`src/rtl/ul_agc_gain_ctrl_if.sv`:
```
// rtl/ul_agc_gain_ctrl_if.sv - uplink sample stream bundle for the AGC gain controller
//
// Purpose: carries the TDM-interleaved uplink I/Q stream and its frame head.
// Signals:
//   i_data        32  sample, I=[31:16], Q=[15:0], two's complement
//   i_data_valid   1  sample qualifier
//   i_fram_hd      1  one-cycle frame head pulse, marks slot 0
// Modports: master drives the stream, slave (the gain controller) consumes it.
interface ul_agc_gain_ctrl_if;
    logic [31:0] i_data;
    logic        i_data_valid;
    logic        i_fram_hd;

    modport master (output i_data, output i_data_valid, output i_fram_hd);
    modport slave  (input  i_data, input  i_data_valid, input  i_fram_hd);
endinterface

```
`src/rtl/ul_agc_gain_ctrl.sv`:
```
// rtl/ul_agc_gain_ctrl.sv - closed-loop per-antenna gain index controller for the uplink AGC
//
// Purpose: measures mean I/Q power per interleaved antenna over a window of
// 2^WIN_LOG2 rounds, steps each antenna's gain-table index against high/low
// thresholds, and applies the new indices at the following frame head.
// Ports:
//   clk_245, asy_rst       clock, asynchronous active-high reset
//   bus (slave)            i_data / i_data_valid / i_fram_hd stream
//   i_enable               1 = closed loop, 0 = manual (outputs follow i_idx_init)
//   i_idx_init             manual / seed gain index
//   i_step                 index step per update (0 = hold)
//   i_thr_hi, i_thr_lo     mean-power thresholds
//   o_a0_gain..o_a3_gain   gain words, [7:0] = index, [15:8] = 0
//   o_upd_pulse            one cycle when new gains are applied
//   o_state                FSM state (debug)
module ul_agc_gain_ctrl #(
    parameter int XNUM     = 4,
    parameter int WIN_LOG2 = 12,
    parameter int ACC_W    = 48,
    parameter int IDX_MAX  = 255
) (
    input  logic                    clk_245,
    input  logic                    asy_rst,
    ul_agc_gain_ctrl_if.slave       bus,
    input  logic                    i_enable,
    input  logic [7:0]              i_idx_init,
    input  logic [3:0]              i_step,
    input  logic [31:0]             i_thr_hi,
    input  logic [31:0]             i_thr_lo,
    output logic [15:0]             o_a0_gain,
    output logic [15:0]             o_a1_gain,
    output logic [15:0]             o_a2_gain,
    output logic [15:0]             o_a3_gain,
    output logic                    o_upd_pulse,
    output logic [2:0]              o_state
);
    typedef enum logic [2:0] {
        IDLE    = 3'd0,
        ACC     = 3'd1,
        DRAIN   = 3'd2,
        EVAL    = 3'd3,
        WAIT_HD = 3'd4
    } state_t;

    state_t              state;
    logic [1:0]          slot_q, slot;
    logic [WIN_LOG2-1:0] rnd;
    logic [1:0]          dcnt;
    logic [1:0]          ev_k;
    logic [7:0]          gain [4];
    logic [7:0]          nxt  [4];
    logic [ACC_W-1:0]    acc  [4];

    // Slot 0 is the head cycle itself, so realignment is combinational.
    assign slot = bus.i_fram_hd ? 2'd0 : slot_q;

    always_ff @(posedge clk_245 or posedge asy_rst) begin
        if (asy_rst) slot_q <= 2'd0;
        else         slot_q <= (slot == 2'(XNUM - 1)) ? 2'd0 : slot + 2'd1;
    end

    // Window start: leaving IDLE or WAIT_HD on a head. That head's sample belongs to the new window.
    logic head_go, accept, clr_acc;
    assign head_go = bus.i_fram_hd && i_enable && (state == IDLE || state == WAIT_HD);
    assign accept  = bus.i_data_valid && i_enable && (state == ACC || head_go);
    assign clr_acc = !i_enable || head_go;

    // Power pipeline: P1 squares, P2 sums, P3 accumulates with the slot tag delayed alongside.
    logic signed [15:0] di, dq;
    logic signed [31:0] sq_i, sq_q;
    logic [31:0]        p1_i, p1_q;
    logic [32:0]        p2;
    logic               v1, v2;
    logic [1:0]         t1, t2;
    logic [ACC_W:0]     acc_sum;

    assign di      = bus.i_data[31:16];
    assign dq      = bus.i_data[15:0];
    assign sq_i    = 32'(di) * 32'(di);
    assign sq_q    = 32'(dq) * 32'(dq);
    assign acc_sum = {1'b0, acc[t2]} + {{(ACC_W - 32){1'b0}}, p2};

    always_ff @(posedge clk_245 or posedge asy_rst) begin
        if (asy_rst) begin
            p1_i <= '0;
            p1_q <= '0;
            p2   <= '0;
            v1   <= 1'b0;
            v2   <= 1'b0;
            t1   <= '0;
            t2   <= '0;
            for (int k = 0; k < 4; k++) acc[k] <= '0;
        end else begin
            p1_i <= $unsigned(sq_i);
            p1_q <= $unsigned(sq_q);
            v1   <= accept;
            t1   <= slot;
            p2   <= {1'b0, p1_i} + {1'b0, p1_q};
            v2   <= v1 && i_enable;
            t2   <= t1;
            if (clr_acc) begin
                for (int k = 0; k < 4; k++) acc[k] <= '0;
            end else if (v2) begin
                acc[t2] <= acc_sum[ACC_W] ? {ACC_W{1'b1}} : acc_sum[ACC_W-1:0];
            end
        end
    end

    // Evaluation of antenna ev_k against the thresholds.
    logic [ACC_W-1:0] acc_sh;
    logic [31:0]      mean;
    logic [8:0]       up;
    logic [7:0]       g, idx_up, idx_dn, idx_eval;

    always_comb begin
        acc_sh   = acc[ev_k] >> WIN_LOG2;
        mean     = (|acc_sh[ACC_W-1:32]) ? 32'hFFFF_FFFF : acc_sh[31:0];
        g        = gain[ev_k];
        up       = {1'b0, g} + {5'b0, i_step};
        idx_up   = (up > 9'(IDX_MAX)) ? 8'(IDX_MAX) : up[7:0];
        idx_dn   = (g < {4'b0, i_step}) ? 8'd0 : g - {4'b0, i_step};
        // High check first so an inverted threshold pair still steps down.
        if (mean > i_thr_hi)      idx_eval = idx_dn;
        else if (mean < i_thr_lo) idx_eval = idx_up;
        else                      idx_eval = g;
    end

    always_ff @(posedge clk_245 or posedge asy_rst) begin
        if (asy_rst) begin
            state       <= IDLE;
            rnd         <= '0;
            dcnt        <= '0;
            ev_k        <= '0;
            o_upd_pulse <= 1'b0;
            for (int k = 0; k < 4; k++) begin
                gain[k] <= '0;
                nxt[k]  <= '0;
            end
        end else begin
            o_upd_pulse <= 1'b0;
            if (!i_enable) begin
                state <= IDLE;
                for (int k = 0; k < 4; k++) begin
                    gain[k] <= i_idx_init;
                    nxt[k]  <= '0;
                end
            end else begin
                case (state)
                    IDLE: begin
                        for (int k = 0; k < 4; k++)
                            gain[k] <= (bus.i_fram_hd && k >= XNUM) ? 8'd0 : i_idx_init;
                        if (bus.i_fram_hd) begin
                            state <= ACC;
                            rnd   <= '0;
                        end
                    end
                    ACC: begin
                        if (slot == 2'(XNUM - 1)) begin
                            if (rnd == '1) begin
                                state <= DRAIN;
                                dcnt  <= '0;
                            end else begin
                                rnd <= rnd + 1'b1;
                            end
                        end
                    end
                    DRAIN: begin
                        dcnt <= dcnt + 2'd1;
                        if (dcnt == 2'd2) begin
                            state <= EVAL;
                            ev_k  <= '0;
                        end
                    end
                    EVAL: begin
                        nxt[ev_k] <= idx_eval;
                        if (ev_k == 2'(XNUM - 1)) state <= WAIT_HD;
                        else                      ev_k  <= ev_k + 2'd1;
                    end
                    WAIT_HD: begin
                        if (bus.i_fram_hd) begin
                            for (int k = 0; k < 4; k++)
                                gain[k] <= (k < XNUM) ? nxt[k] : 8'd0;
                            o_upd_pulse <= 1'b1;
                            state       <= ACC;
                            rnd         <= '0;
                        end
                    end
                    default: state <= IDLE;
                endcase
            end
        end
    end

    assign o_state   = state;
    assign o_a0_gain = {8'h00, gain[0]};
    assign o_a1_gain = {8'h00, gain[1]};
    assign o_a2_gain = {8'h00, gain[2]};
    assign o_a3_gain = {8'h00, gain[3]};
endmodule

```
`src/flat_wrapper.sv`:
```
// flat-port wrapper written by rule: the top's interface ports become plain ports
module ul_agc_gain_ctrl_flat 
#(
    parameter int XNUM     = 4,
    parameter int WIN_LOG2 = 12,
    parameter int ACC_W    = 48,
    parameter int IDX_MAX  = 255
)
  (clk_245, asy_rst, i_enable, i_idx_init, i_step, i_thr_hi, i_thr_lo, o_a0_gain, o_a1_gain, o_a2_gain, o_a3_gain, o_upd_pulse, o_state, bus_i_data, bus_i_data_valid, bus_i_fram_hd);
  ul_agc_gain_ctrl_if bus_i ();
  input  logic clk_245;
  input  logic asy_rst;
  input  logic i_enable;
  input  logic [7:0] i_idx_init;
  input  logic [3:0] i_step;
  input  logic [31:0] i_thr_hi;
  input  logic [31:0] i_thr_lo;
  output logic [15:0] o_a0_gain;
  output logic [15:0] o_a1_gain;
  output logic [15:0] o_a2_gain;
  output logic [15:0] o_a3_gain;
  output logic o_upd_pulse;
  output logic [2:0] o_state;
  input wire logic [$bits(bus_i.i_data)-1:0] bus_i_data;
  input wire logic [$bits(bus_i.i_data_valid)-1:0] bus_i_data_valid;
  input wire logic [$bits(bus_i.i_fram_hd)-1:0] bus_i_fram_hd;
  assign bus_i.i_data = bus_i_data;
  assign bus_i.i_data_valid = bus_i_data_valid;
  assign bus_i.i_fram_hd = bus_i_fram_hd;
  ul_agc_gain_ctrl #(.XNUM(XNUM), .WIN_LOG2(WIN_LOG2), .ACC_W(ACC_W), .IDX_MAX(IDX_MAX)) u_core (.clk_245(clk_245), .asy_rst(asy_rst), .bus(bus_i), .i_enable(i_enable), .i_idx_init(i_idx_init), .i_step(i_step), .i_thr_hi(i_thr_hi), .i_thr_lo(i_thr_lo), .o_a0_gain(o_a0_gain), .o_a1_gain(o_a1_gain), .o_a2_gain(o_a2_gain), .o_a3_gain(o_a3_gain), .o_upd_pulse(o_upd_pulse), .o_state(o_state));
endmodule
```
`config.mk`:
```
export PLATFORM = ihp-sg13g2
export DESIGN_NAME = ul_agc_gain_ctrl_flat
export DESIGN_NICKNAME = d
export VERILOG_FILES = /design/src/rtl/ul_agc_gain_ctrl_if.sv /design/src/rtl/ul_agc_gain_ctrl.sv /design/src/flat_wrapper.sv
export SDC_FILE = /design/constraint.sdc
export NUM_CORES = 2
export LEC_CHECK = 0
export ABC_AREA = 1
export BUFFER_PORTS_ARGS = -buffer_cell sg13g2_buf_2
export CORE_MARGIN = 22
export CORE_UTILIZATION = 60
export CTS_CLUSTER_SIZE = 4
export DETAILED_ROUTE_END_ITERATION = 8
export GPL_TIMING_DRIVEN = 0
export PLACE_DENSITY = 0.76
export SYNTH_ARGS = -nofsm -noshare
export SYNTH_HDL_FRONTEND = slang
export SYNTH_SLANG_ARGS = --single-unit
```
`constraint.sdc`:
```
create_clock -name clk_245 -period 13.1 [get_ports clk_245]
set_clock_uncertainty 0.05 [all_clocks]
set_input_delay 2.62 -clock clk_245 [delete_from_list [all_inputs] [get_ports clk_245]]
set_output_delay 2.62 -clock clk_245 [all_outputs]
set_load 0.05 [all_outputs]
```
==> metrics.md <==
| Metric | Value |
|---|---|
| DIE AREA | 153000 sq um |
| Routed WL per cell | 25.6 um |
| Status | finished with violations |
| Synthesized area per cell | 11.8 sq um |
| Root Driver | buf_16 |
| Crit Reg-Reg Startpoint | u_core.t2[0]$_DFF_PP0_ |
| Die W | 392 um |
| Diodes inserted | 0 |
| Clk pin slew, worst setup/hold paths | 0.02 ns |
| Yosys warns | 1 |
| Post-synth cell types | 37 |
| # IOs | 181 |
| Slew margin rel. | 76.7% |
| GP Congestion | 0.569 |
| CORE AREA | 120000 sq um |
| Leakage power total | 2920 nW |
| Post-Synthesis Cell Area | 72500 sq um |
| Layout cell share with drive strength beyond 1 | 9.60% |
| Int Power | 5.92 mW |
| Pre-antenna DRT Iters | 5 |
| Fin. max-slew vios | 0 |
| Sw frac | 42.1% |
| Seq/Total Area, Yosys | 25.4% |
| Post_cts resized | 0 |
| Hold EP | u_core.t2[0]$_DFF_PP0_ |
| Detail Route Antenna Nets | 0 |
| Final hold violation count | 0 |
| CP Buf/Inv Count | 12 |
| CTS sink count | 376 |
| Switch Pwr | 4.30 mW |
| Worst skew pair latency | 0.33 ns |
| Cell family with most CP delay | buffers and inverters |
| CP Data Required Time | 13.25 ns |
| Worst Max-Slew Pin Slew | 0.584 ns |
| Register bit total from synthesis | 376 |
| Setup ws final | 6.66 ns |
| Final WL | 171000 um |
| Crit start category | input port |
| Comb power frac | 62.4% |
| Dominant synthesized flop cell | dfrbpq_1 |
| Initial Util | 60.7% |
| Cell Rows | 91 |
| Crit-path slowest cell | buf_1 |
| Hold_sp | u_core.t1[0]$_DFF_PP0_ |
| Pwr Total | 10.2 mW |
| GRT Util Overall | 14.1% |
| Area Growth Syn to Fin | 11.2% |
| Fin cells | 6656 |
| Number of CTS-inserted buffers | 111 |
| Pin count of the biggest net entering global routing | 17 |
| Crit-path max FO | 8 |
| Failing checks | fanout limit |
| DR iter-0 viols | 3056 |
| Tapcells | 0 |
| Clock share of power | 16.7% |
| Clock Path Buffers | 3 |
| Critical Path Start | bus_i_data[18] |
| Post-Place Setup Slack | 6.35 ns |
| Vias | 41000 |
| Htree depth | 4 |
| Die height | 392 um |
| F_max | 155 MHz |
| RSZ-0062 raised after global routing | false |
| Hold depth | 0 |
| Worst R2R End | u_core.acc[94]$_DFFE_PP0P_ |
| Worst VDD drop | 8.24 mV |
| Final setup viols | 0 |
| DP HPWL | 140000 um |
| Crit path largest cell delay | 0.24 ns |
| Crit path top cell by count | buf_1 |
| WP depth | 30 |
| Post-placement cell count | 6543 |
| Cells after synthesis | 6161 |
| Antenna violations before repair | 0 |
| Final Util | 67.5% |
| Register share of total power | 20.9% |
| DR WL Metal3 | 72000 um |
| Worst R2R Setup Slack | 8.36 ns |
| Min-Delay Path Class | reg2reg |
| Setup TNS | 0 ns |
| NumNets Final | 6769 |
| Max cap viols | 0 |
| Max-fanout violation count | 1 |
| Critical Path AT | 6.59 ns |
| R2R depth | 27 |
| PD cells | 127 nW/um^2 |
| Hold buffers post-CTS | 0 |
| Post-layout min period | 6.44 ns |
| Post-CTS Setup Bufs | 0 |
| Critical path class | in2reg |
| First-pass GRT wire length | 259000 um |
| Final Cycle Share | 49.2% |
| DRC violations left | 0 |
| GR Overflow Total | 0 |
| WL Metal2 | 81100 um |
| Vias/cell | 6.17 |
| CTS tree | done |
| Vias in the first global route | 39000 |
| CP Capture Type | flop |
| Port bufs | 117 |
| Metal4 routed WL | 16800 um |
-- power groups by stage --
| stage | logic [mW] | registers, mW | clock network, mW |
|---|---|---|---|
| floorplan | 5.14 | 2.20 | 0 |
| global placement | 6.15 | 2.19 | 0 |
| detailed placement | 6.32 | 2.15 | 0 |
| CTS | 6.35 | 2.14 | 1.71 |
| global route | 7.10 | 2.15 | 1.75 |
| finish | 6.38 | 2.14 | 1.71 |
-- logic make-up (layout without fill, tap and decap cells) --
logic type | Yosys count | after routing | share of synthesized area, %
other | 1 | 32 | 0.0100
AO/OA/AOI/OAI | 1159 | 1159 | 15.4
AND/OR/NAND/NOR | 2555 | 2555 | 28.6
XOR/XNOR | 939 | 939 | 18.8
flip-flops | 376 | 376 | 25.4
buffers and inverters | 1131 | 1595 | 11.8
-- sequential cells by signal (all words and copies together) (netlist names), 2 cells and up --
name,cells
u_core.acc,192
u_core.slot_q,2
u_core.t2,2
u_core.o_a1_gain,8
u_core.nxt,32
u_core.o_a2_gain,8
u_core.o_a0_gain,8
u_core.o_state,3
u_core.p1_i,30
u_core.t1,2
u_core.ev_k,2
u_core.o_a3_gain,8
u_core.rnd,12
u_core.p2,32
u_core.dcnt,2
u_core.p1_q,30
-- worst max path at each step --
stage	end	slack, ns
after floorplan	u_core.acc[0]$_DFFE_PP0P_	3.89
after global placement	u_core.acc[62]$_DFFE_PP0P_	1.48
after detailed placement	u_core.p1_i[29]$_DFF_PP0_	6.35
after CTS	u_core.p1_i[29]$_DFF_PP0_	6.71
after global routing	u_core.p1_i[23]$_DFF_PP0_	6.33
final	u_core.p1_i[29]$_DFF_PP0_	6.66
-- per-layer routing --
| metal | track usage, % | part of all wire, % |
|---|---|---|
| Metal3 | 21.8 | 42 |
| Metal5 | 0.117 | 0.46 |
| Metal2 | 34.3 | 47 |
| Metal4 | 1.33 | 9.8 |
-- synthesized netlist by cell type (all sizes together), types with 13 or more instances --
library cell,instances,area [sq um]
or2,25,227
and3,13,165
dfrbpq,376,18400
buf,339,4110
nand4,13,142
a21oi,450,4100
nor4,13,152
a221oi,15,218
a22oi,253,2740
nor2,560,4170
nor3,30,287
inv,792,4440
nor2b,207,1910
xnor2,631,9160
and2,88,798
nand3,132,1200
a21o,31,394
nand2b,160,1460
nand2,1302,10100
o21ai,410,3720
xor2,308,4470
-- per-stage QoR --
step           area (sq um)  hold WS, ns
4_1_cts               80600        0.136
2_1_floorplan         72800        0.134
5_1_grt               80600        0.142
3_3_place_gp          73800        0.135
6_report              80600        0.135
3_5_place_dp          75500        0.136
-- final cells by class --
type,instances,area (sq um)
buffer,339,4110
fill,6262,38900
tie,32,232
timing repair buffer,351,2760
sequential,376,18400
clock buffer,113,5130
inverter,792,4440
multi-input combinational,4653,45600
-- cells in the final DEF, fill, tap and decap left out, types with 50 or more instances in the layout --
master    instances
dfrbpq_1        376
nand2b_1        158
o21ai_1         410
nor2_1          532
buf_16          126
xor2_1          308
a21oi_1         447
and2_1           88
buf_1           426
xnor2_1         631
nand2_2         174
nand2_1        1128
nor2b_1         198
nand3_1         132
buf_8            50
a22oi_1         253
buf_2           167
inv_1           749
(Power assumes the default switching activity.)
